===== src/rtl/adc_frame_packer.sv =====
// Radar capture framer: aligns the ADC/DAC capture window and emits header/data/trailer
// packets on AXI4-Stream via an internal FWFT FIFO. Optional macro: ADC_PACKER_CHECKSUM_EN.
module adc_frame_packer #(
   parameter int NUM_CH     = 2,
   parameter int LATENCY    = 2,
   parameter int FIFO_DEPTH = 16
) (
   input  logic                        aclk,
   input  logic                        aresetn,
   input  logic                        capture_en,
   input  logic                        chirp_init,
   input  logic [2*NUM_CH-1:0]         route_ctrl,
   input  logic                        s_valid,
   input  logic [32*NUM_CH-1:0]        s_adc_data,
   input  logic [32*NUM_CH-1:0]        s_dac_data,
   output logic [32*NUM_CH-1:0]        m_axis_tdata,
   output logic                        m_axis_tvalid,
   output logic                        m_axis_tlast,
   output logic                        m_axis_tuser,
   input  logic                        m_axis_tready,
   output logic                        busy,
   output logic                        overflow,
   output logic [$clog2(FIFO_DEPTH):0] fifo_level
);
   localparam int DW = 32*NUM_CH;
   localparam int AW = $clog2(FIFO_DEPTH);
   localparam int LW = AW + 1;
   localparam logic [3:0] LAT4 = 4'(LATENCY);

   if (NUM_CH < 2) begin : g_bad_num_ch
      $fatal(1, "adc_frame_packer: NUM_CH must be at least 2");
   end
   if (LATENCY < 0 || LATENCY > 15) begin : g_bad_latency
      $fatal(1, "adc_frame_packer: LATENCY must be within 0..15");
   end
   if (FIFO_DEPTH < 4 || (FIFO_DEPTH & (FIFO_DEPTH - 1)) != 0) begin : g_bad_depth
      $fatal(1, "adc_frame_packer: FIFO_DEPTH must be a power of 2 and at least 4");
   end
`ifdef ADC_PACKER_CHECKSUM_EN
   if (NUM_CH < 3) begin : g_bad_csum_width
      $fatal(1, "adc_frame_packer: checksum trailer needs NUM_CH >= 3");
   end
`endif

   typedef enum logic [2:0] {IDLE, ALIGN, HEADER, DATA, TRAILER} state_t;
   state_t state;

   // Only timestamp[31:0] ever leaves the block, so the low word of the 64-bit count is kept.
   logic [31:0] ts;
   logic [31:0] frame_id, sample_cnt, drop_cnt;
   logic [3:0]  lat_cnt;
   logic        cap_r, closing, abort;
   logic        rise, fall;

   logic [DW+1:0] mem [FIFO_DEPTH];
   logic [AW:0]   wr_ptr, rd_ptr, level, free;
   logic          empty, full, room, push, pop;
   logic [DW+1:0] push_word;
   logic [DW-1:0] route_beat, hdr_beat, trl_beat;
`ifdef ADC_PACKER_CHECKSUM_EN
   logic [31:0]   csum, beat_xor;
`endif

   assign rise  = capture_en & ~cap_r;
   assign fall  = ~capture_en & cap_r;
   assign level = wr_ptr - rd_ptr;
   assign free  = LW'(FIFO_DEPTH) - level;
   assign empty = (level == '0);
   assign full  = (level == LW'(FIFO_DEPTH));
   // Data beats need two free entries so the trailer always has a slot.
   assign room  = (free >= LW'(2));
   assign pop   = ~empty & m_axis_tready;

   assign m_axis_tvalid = ~empty;
   assign {m_axis_tlast, m_axis_tuser, m_axis_tdata} = empty ? '0 : mem[rd_ptr[AW-1:0]];
   assign busy       = (state != IDLE);
   assign fifo_level = level;

   // NOTE: every variable driven here gets a default first, so no latch can be inferred.
   always_comb begin
      route_beat = '0;
      for (int k = 0; k < NUM_CH; k++) begin
         unique case (route_ctrl[2*k +: 2])
            2'b00:   route_beat[32*k +: 32] = s_adc_data[32*k +: 32];
            2'b01:   route_beat[32*k +: 32] = s_dac_data[32*k +: 32];
            2'b10:   route_beat[32*k +: 32] = sample_cnt;
            default: route_beat[32*k +: 32] = ts;
         endcase
      end
   end

`ifdef ADC_PACKER_CHECKSUM_EN
   always_comb begin
      beat_xor = '0;
      for (int k = 0; k < NUM_CH; k++) beat_xor = beat_xor ^ route_beat[32*k +: 32];
   end
`endif

   always_comb begin
      hdr_beat        = '0;
      hdr_beat[63:0]  = {ts, frame_id};
      trl_beat        = '0;
      trl_beat[63:0]  = {drop_cnt, sample_cnt};
`ifdef ADC_PACKER_CHECKSUM_EN
      trl_beat[95:64] = csum;
`endif
   end

   always_comb begin
      push      = 1'b0;
      push_word = '0;
      unique case (state)
         HEADER:  begin push = ~full;          push_word = {2'b01, hdr_beat};   end
         DATA:    begin push = s_valid & room; push_word = {2'b00, route_beat}; end
         TRAILER: begin push = ~full;          push_word = {2'b10, trl_beat};   end
         default: ;
      endcase
   end

   // NOTE: the storage array has no reset; the pointers alone define what is valid.
   always_ff @(posedge aclk) begin
      if (push) mem[wr_ptr[AW-1:0]] <= push_word;
   end

   always_ff @(posedge aclk or negedge aresetn) begin
      if (!aresetn) begin
         wr_ptr <= '0;
         rd_ptr <= '0;
      end else begin
         if (push) wr_ptr <= wr_ptr + LW'(1);
         if (pop)  rd_ptr <= rd_ptr + LW'(1);
      end
   end

   always_ff @(posedge aclk or negedge aresetn) begin
      if (!aresetn) begin
         state      <= IDLE;
         ts         <= '0;
         frame_id   <= '0;
         sample_cnt <= '0;
         drop_cnt   <= '0;
         lat_cnt    <= '0;
         cap_r      <= 1'b0;
         closing    <= 1'b0;
         abort      <= 1'b0;
         overflow   <= 1'b0;
`ifdef ADC_PACKER_CHECKSUM_EN
         csum       <= '0;
`endif
      end else begin
         // NOTE: non-blocking assignments keep every register reading pre-edge values.
         ts    <= ts + 32'd1;
         cap_r <= capture_en;
         unique case (state)
            IDLE: if (rise) begin
               lat_cnt <= LAT4;
               state   <= ALIGN;
            end
            ALIGN: begin
               // A window that closes before alignment completes still yields an empty frame.
               if (!capture_en) begin
                  abort <= 1'b1;
                  state <= HEADER;
               end else if (lat_cnt == 4'd0) state <= HEADER;
               else if (chirp_init)          lat_cnt <= LAT4;
               else                          lat_cnt <= lat_cnt - 4'd1;
            end
            HEADER: if (!full) begin
               sample_cnt <= '0;
               drop_cnt   <= '0;
               overflow   <= 1'b0;
               closing    <= 1'b0;
               abort      <= 1'b0;
`ifdef ADC_PACKER_CHECKSUM_EN
               csum       <= '0;
`endif
               state      <= abort ? TRAILER : DATA;
            end
            DATA: begin
               if (s_valid) begin
                  if (room) begin
                     sample_cnt <= sample_cnt + 32'd1;
`ifdef ADC_PACKER_CHECKSUM_EN
                     csum       <= csum ^ beat_xor;
`endif
                  end else begin
                     drop_cnt <= drop_cnt + 32'd1;
                     overflow <= 1'b1;
                  end
               end
               if (closing) begin
                  lat_cnt <= lat_cnt - 4'd1;
                  if (lat_cnt <= 4'd1) state <= TRAILER;
               end else if (fall) begin
                  if (LATENCY == 0) state <= TRAILER;
                  else begin
                     lat_cnt <= LAT4;
                     closing <= 1'b1;
                  end
               end
            end
            TRAILER: if (!full) begin
               frame_id <= frame_id + 32'd1;
               state    <= IDLE;
            end
            default: state <= IDLE;
         endcase
      end
   end
endmodule


===== config.mk =====
export PLATFORM = asap7
export DESIGN_NAME = adc_frame_packer
export DESIGN_NICKNAME = d
export VERILOG_FILES = /design/src/rtl/adc_frame_packer.sv
export SDC_FILE = /design/constraint.sdc
export NUM_CORES = 2
export LEC_CHECK = 0
export BUFFER_PORTS_ARGS = -buffer_cell BUFx2_ASAP7_75t_R
export CAP_MARGIN = 5
export CORE_MARGIN = 1
export CORE_UTILIZATION = 67
export CORNER = BC
export DETAILED_ROUTE_END_ITERATION = 6
export PLACE_DENSITY = 0.87
export SETUP_SLACK_MARGIN = 10.0
export SYNTH_ARGS = -nofsm -noshare
export SYNTH_HDL_FRONTEND = slang
export SYNTH_SLANG_ARGS = --single-unit

===== constraint.sdc =====
# times in ps, capacitances in fF
create_clock -name aclk -period 1085 [get_ports aclk]
set_input_delay 217 -clock aclk [delete_from_list [all_inputs] [get_ports aclk]]
set_output_delay 217 -clock aclk [all_outputs]
set_load 2 [all_outputs]

==> flow_summary.json <==
{
  "synth_adder_area_share": 0.000366,
  "dieWidth_um": 39.0,
  "end_kind": "output port",
  "dr_total_vias": 67800,
  "largest_voltage_drop_on_the_vdd_net_mv": 5.13,
  "status": "finished, violations left",
  "finalNetCount": 6776,
  "worst_reg2reg_endpoint": "mem[13][48]$_DFFE_PP_",
  "core_region_area_mm2": 0.00136,
  "grt_start_max_net_pins": 159,
  "worstHoldEndpoint": "mem[0][65]$_DFFE_PP_",
  "synth_area_um2": 917,
  "drt-pass1-iter-count": 6,
  "routedWlPerCell_um": 3.44,
  "failed_checks": "slew limit",
  "final-seq-area_um2": 364,
  "cts_setup_buffers": 0,
  "area_of_combinational_cells_with_multiple_inputs_um2": 488,
  "netlist_top_cells_area": "DFFHQNx1_ASAP7_75t_R 34%, OA21x2_ASAP7_75t_R 14%, AOI21x1_ASAP7_75t_R 14%, DFFASRHQNx1_ASAP7_75t_R 6.2%, BUFx2_ASAP7_75t_R 5.2%",
  "slowest_cell_on_the_critical_path": "INVx3_ASAP7_75t_R",
  "worst-path-max-fanout": 93,
  "reg2reg_slack_ps": 292,
  "synth_top_flop_cell": "DFFHQNx1_ASAP7_75t_R",
  "core.rowCount": 136,
  "cts_tree": "done",
  "dp_cells": 6914,
  "die_h_um": 39.0,
  "busiest_layer": "M2",
  "worst_slew_margin_rel": -0.190,
  "ios": 212,
  "groute.layer.m2.usage": 0.428,
  "min-delay-path-class": "reg2reg",
  "gp_congestion": 0.624,
  "synth_largest_area_cell": "DFFHQNx1_ASAP7_75t_R",
  "placement.io_buffers": 211,
  "complex_gate_fraction_of_the_synthesized_area": 0.398,
  "cp_slowest_stage_delay_ps": 73,
  "path_class": "reg2out",
  "drt-initial-drc-count": 1941,
  "cts_resized": 0,
  "grt_remaining_overflow": 0,
  "setup_viols_final": 0,
  "drive_above_1_share": 0.395,
  "cts_buffer_depth": 3,
  "final_critical_path_setup_slack_ps": 191,
  "power_density_mw_per_mm2": 9570,
  "antenna_violating_nets_post_route": 0,
  "clock-sinks": 1205,
  "final-max-slew-violation-count": 43,
  "main_combinational_cell_family_by_area_after_synthesis": "compound AO/OA/AOI/OAI gates",
  "num-fill-cells": 6672,
  "cts_root_cell": "BUFx8_ASAP7_75t_R",
  "groute.layer.m4.usage": 0.0753,
  "grt_setup_unrepaired": "no",
  "die_area_mm2": 0.00152,
  "first_global_vias": 58500,
  "clock_latency_on_the_worst_skew_pair_ps": 91,
  "min_period_over_period": 0.824,
  "grt_pass1_wl_mm": 35.2,
  "tightest_slew_ps": 381,
  "post_synth_xor_area_fraction": 0.0114,
  "list_of_cells_traversed_by_the_critical_path": "BUFx6f -> INVx3 -> FAx1 -> XNOR2x2 -> XNOR2x2 -> AND2x2 -> OA211x2 -> AND2x2 -> INVx2 -> BUFx3 -> OA21x2 -> BUFx2",
  "hold_slack_ps": 35.1,
  "cts_buffers": 60,
  "htree_levels": 2,
  "cts.hold.buffers_added": 0,
  "path_clk_slew_ps": 16,
  "startpoint_type": "flop",
  "global_route.usage.total": 0.184,
  "ys_async_sr_fraction": 0.124,
  "dp_slack_ps": 343,
  "leakage_nw": 626,
  "post_synth_num_cell_types": 43,
  "final_cell_count_no_fill": 7027,
  "floorplan.initialDensity": 0.676,
  "drt-total-wl_mm": 24.2,
  "timing.max_cap.violations": 0,
  "worst_hold_startpoint": "mem[0][65]$_DFFE_PP_",
  "route.detailed.vias_per_inst": 9.65,
  "area_growth_syn_to_layout_pct": 1.56,
  "netlist.area_leader.share": 0.336,
  "ys_warn_count": 1,
  "cp.arrival_ps": 677,
  "worst-r2r-cell-count": 12,
  "skew_ps": 13.0,
  "m3_length_mm": 11.5,
  "min_delay_path_depth": 1,
  "timing.fmax_mhz": 1120,
  "drt_drc_violations_left": 0,
  "hold_viol": 0,
  "ys_seq_area_frac": 0.397,
  "yosys_register_bits": 1205,
  "grt_util_m3": 0.368,
  "setup_total_negative_slack_ps": 0,
  "drt-m2-wl_mm": 7.20,
  "synthesis.area_per_instance_um2": 0.134,
  "required_time_of_the_critical_path_ps": 868,
  "wl_m4_mm": 4.82,
  "yosys.area_share.simple": 0.121,
  "finalCriticalPeriod_ps": 894,
  "detailedPlacementHpwl_mm": 14.6,
  "r2r_start": "rd_ptr[1]$_DFFE_PN0P_",
  "utilization": 0.687,
  "syn_inst": 6861,
  "antenna_cells_inserted": 0
}
## layout make-up
class                           instances  area share
Clock buffer                           94      0.0261
Tap cell                              341      0.0107
Multi-Input combinational cell       4659       0.524
Sequential cell                      1205       0.391
Inverter                              274      0.0130
Tie cell                              149     0.00700
Timing Repair Buffer                  288      0.0255
Clock inverter                         17     0.00252
## worst max-delay path: cells and delay by family, from the launching register on
family          cells  cell delay, ps
buf+inv             5             169
fa+ha+maj           1              71
compound gates      2              68
xor+xnor            2              61
flops               1              44
simple gates        2              39
## state kept, by name (all words and copies together), names as in the netlist
register,flops
cap_r,1
abort,1
drop_cnt,32
wr_ptr,5
state,3
sample_cnt,32
lat_cnt,4
frame_id,32
overflow,1
rd_ptr,5
ts,32
closing,1
mem,1056
## where the power goes
part	switching [W]	internal [W]	leakage [nW]
clock	0.000615	0.000645	25.3
combinational	0.00204	0.00214	435
sequential	0.000570	0.00290	165
total	0.00323	0.00568	626
## per-layer routing
metal  vias to the layer above  part of all wire
M1                       23500                 -
M2                       36900              0.30
M3                        6828              0.48
M4                         543              0.20
M5                          16             0.027
M6                           0           0.00045
M7                           -                 0
## worst max path at each step
stage,startpoint,to,cells past startpoint
final,rd_ptr[1]$_DFFE_PN0P_,m_axis_tdata[38],12
after CTS,rd_ptr[1]$_DFFE_PN0P_,m_axis_tdata[38],12
after global placement,rd_ptr[1]$_DFFE_PN0P_,m_axis_tdata[36],12
after floorplan,rd_ptr[0]$_DFFE_PN0P_,m_axis_tdata[56],18
after global routing,rd_ptr[1]$_DFFE_PN0P_,m_axis_tdata[37],12
after detailed placement,rd_ptr[1]$_DFFE_PN0P_,m_axis_tdata[38],12
## cells by family after synthesis
family,Yosys count
xor gates and xnor gates,65
AOI/OAI and AO/OA,3346
and+or+nand+nor,1246
adders and majority gates,2
buffers and inverters,996
other,1
DFF,1205
## cell usage after synthesis (3+ instances only)
library cell / number
AO21x1_ASAP7_75t_R: 429
NOR2x1_ASAP7_75t_R: 38
OA21x2_ASAP7_75t_R: 1261
AND3x1_ASAP7_75t_R: 156
XOR2x2_ASAP7_75t_R: 47
NAND2x1_ASAP7_75t_R: 221
BUFx2_ASAP7_75t_R: 652
DFFHQNx1_ASAP7_75t_R: 1056
OA211x2_ASAP7_75t_R: 278
OR3x2_ASAP7_75t_R: 4
XNOR2x2_ASAP7_75t_R: 18
DFFASRHQNx1_ASAP7_75t_R: 149
AO22x1_ASAP7_75t_R: 3
AND2x2_ASAP7_75t_R: 432
BUFx5_ASAP7_75t_R: 3
AO32x1_ASAP7_75t_R: 3
OAI21x1_ASAP7_75t_R: 175
INVx1_ASAP7_75t_R: 274
OR3x1_ASAP7_75t_R: 219
OA222x2_ASAP7_75t_R: 64
AND4x1_ASAP7_75t_R: 17
OR2x2_ASAP7_75t_R: 90
BUFx3_ASAP7_75t_R: 65
AO221x1_ASAP7_75t_R: 18
AOI22x1_ASAP7_75t_R: 40
OR5x1_ASAP7_75t_R: 12
OR4x1_ASAP7_75t_R: 43
AOI21x1_ASAP7_75t_R: 1068
OR3x4_ASAP7_75t_R: 6
## cell usage in the layout (no fill, tap or decap), types with 3 or more instances in the layout
cell type	instances
BUFx16f_ASAP7_75t_R	58
OA211x2_ASAP7_75t_R	278
BUFx2_ASAP7_75t_R	222
BUFx4f_ASAP7_75t_R	7
BUFx8_ASAP7_75t_R	6
AND4x2_ASAP7_75t_R	6
OR3x2_ASAP7_75t_R	4
XNOR2x2_ASAP7_75t_R	18
AND3x1_ASAP7_75t_R	147
TIEHIx1_ASAP7_75t_R	149
AO22x1_ASAP7_75t_R	3
BUFx3_ASAP7_75t_R	56
AO221x1_ASAP7_75t_R	18
NOR2x2_ASAP7_75t_R	15
DFFASRHQNx1_ASAP7_75t_R	149
AND2x2_ASAP7_75t_R	432
DFFHQNx1_ASAP7_75t_R	1056
AND4x1_ASAP7_75t_R	11
INVx1_ASAP7_75t_R	270
OA21x2_ASAP7_75t_R	1261
OR4x1_ASAP7_75t_R	43
AO21x1_ASAP7_75t_R	429
AOI22x1_ASAP7_75t_R	40
BUFx6f_ASAP7_75t_R	20
OA222x2_ASAP7_75t_R	64
INVx3_ASAP7_75t_R	8
BUFx24_ASAP7_75t_R	3
NAND2x1_ASAP7_75t_R	219
AOI21x1_ASAP7_75t_R	1068
OR5x1_ASAP7_75t_R	12
AND3x2_ASAP7_75t_R	9
INVx5_ASAP7_75t_R	3
OR3x1_ASAP7_75t_R	219
AO32x1_ASAP7_75t_R	3
OAI21x1_ASAP7_75t_R	175
BUFx12_ASAP7_75t_R	10
OR3x4_ASAP7_75t_R	6
NOR2x1_ASAP7_75t_R	23
XOR2x2_ASAP7_75t_R	47
OR2x2_ASAP7_75t_R	90
## metrics by stage
step	power (W)	instance area, µm²
after floorplan	0.00699	924
after global placement	0.00755	904
after detailed placement	0.00761	904
after CTS	0.00880	931
after global routing	0.00909	932
final	0.00891	932
Note: power is estimated with default switching activity, not from simulation.
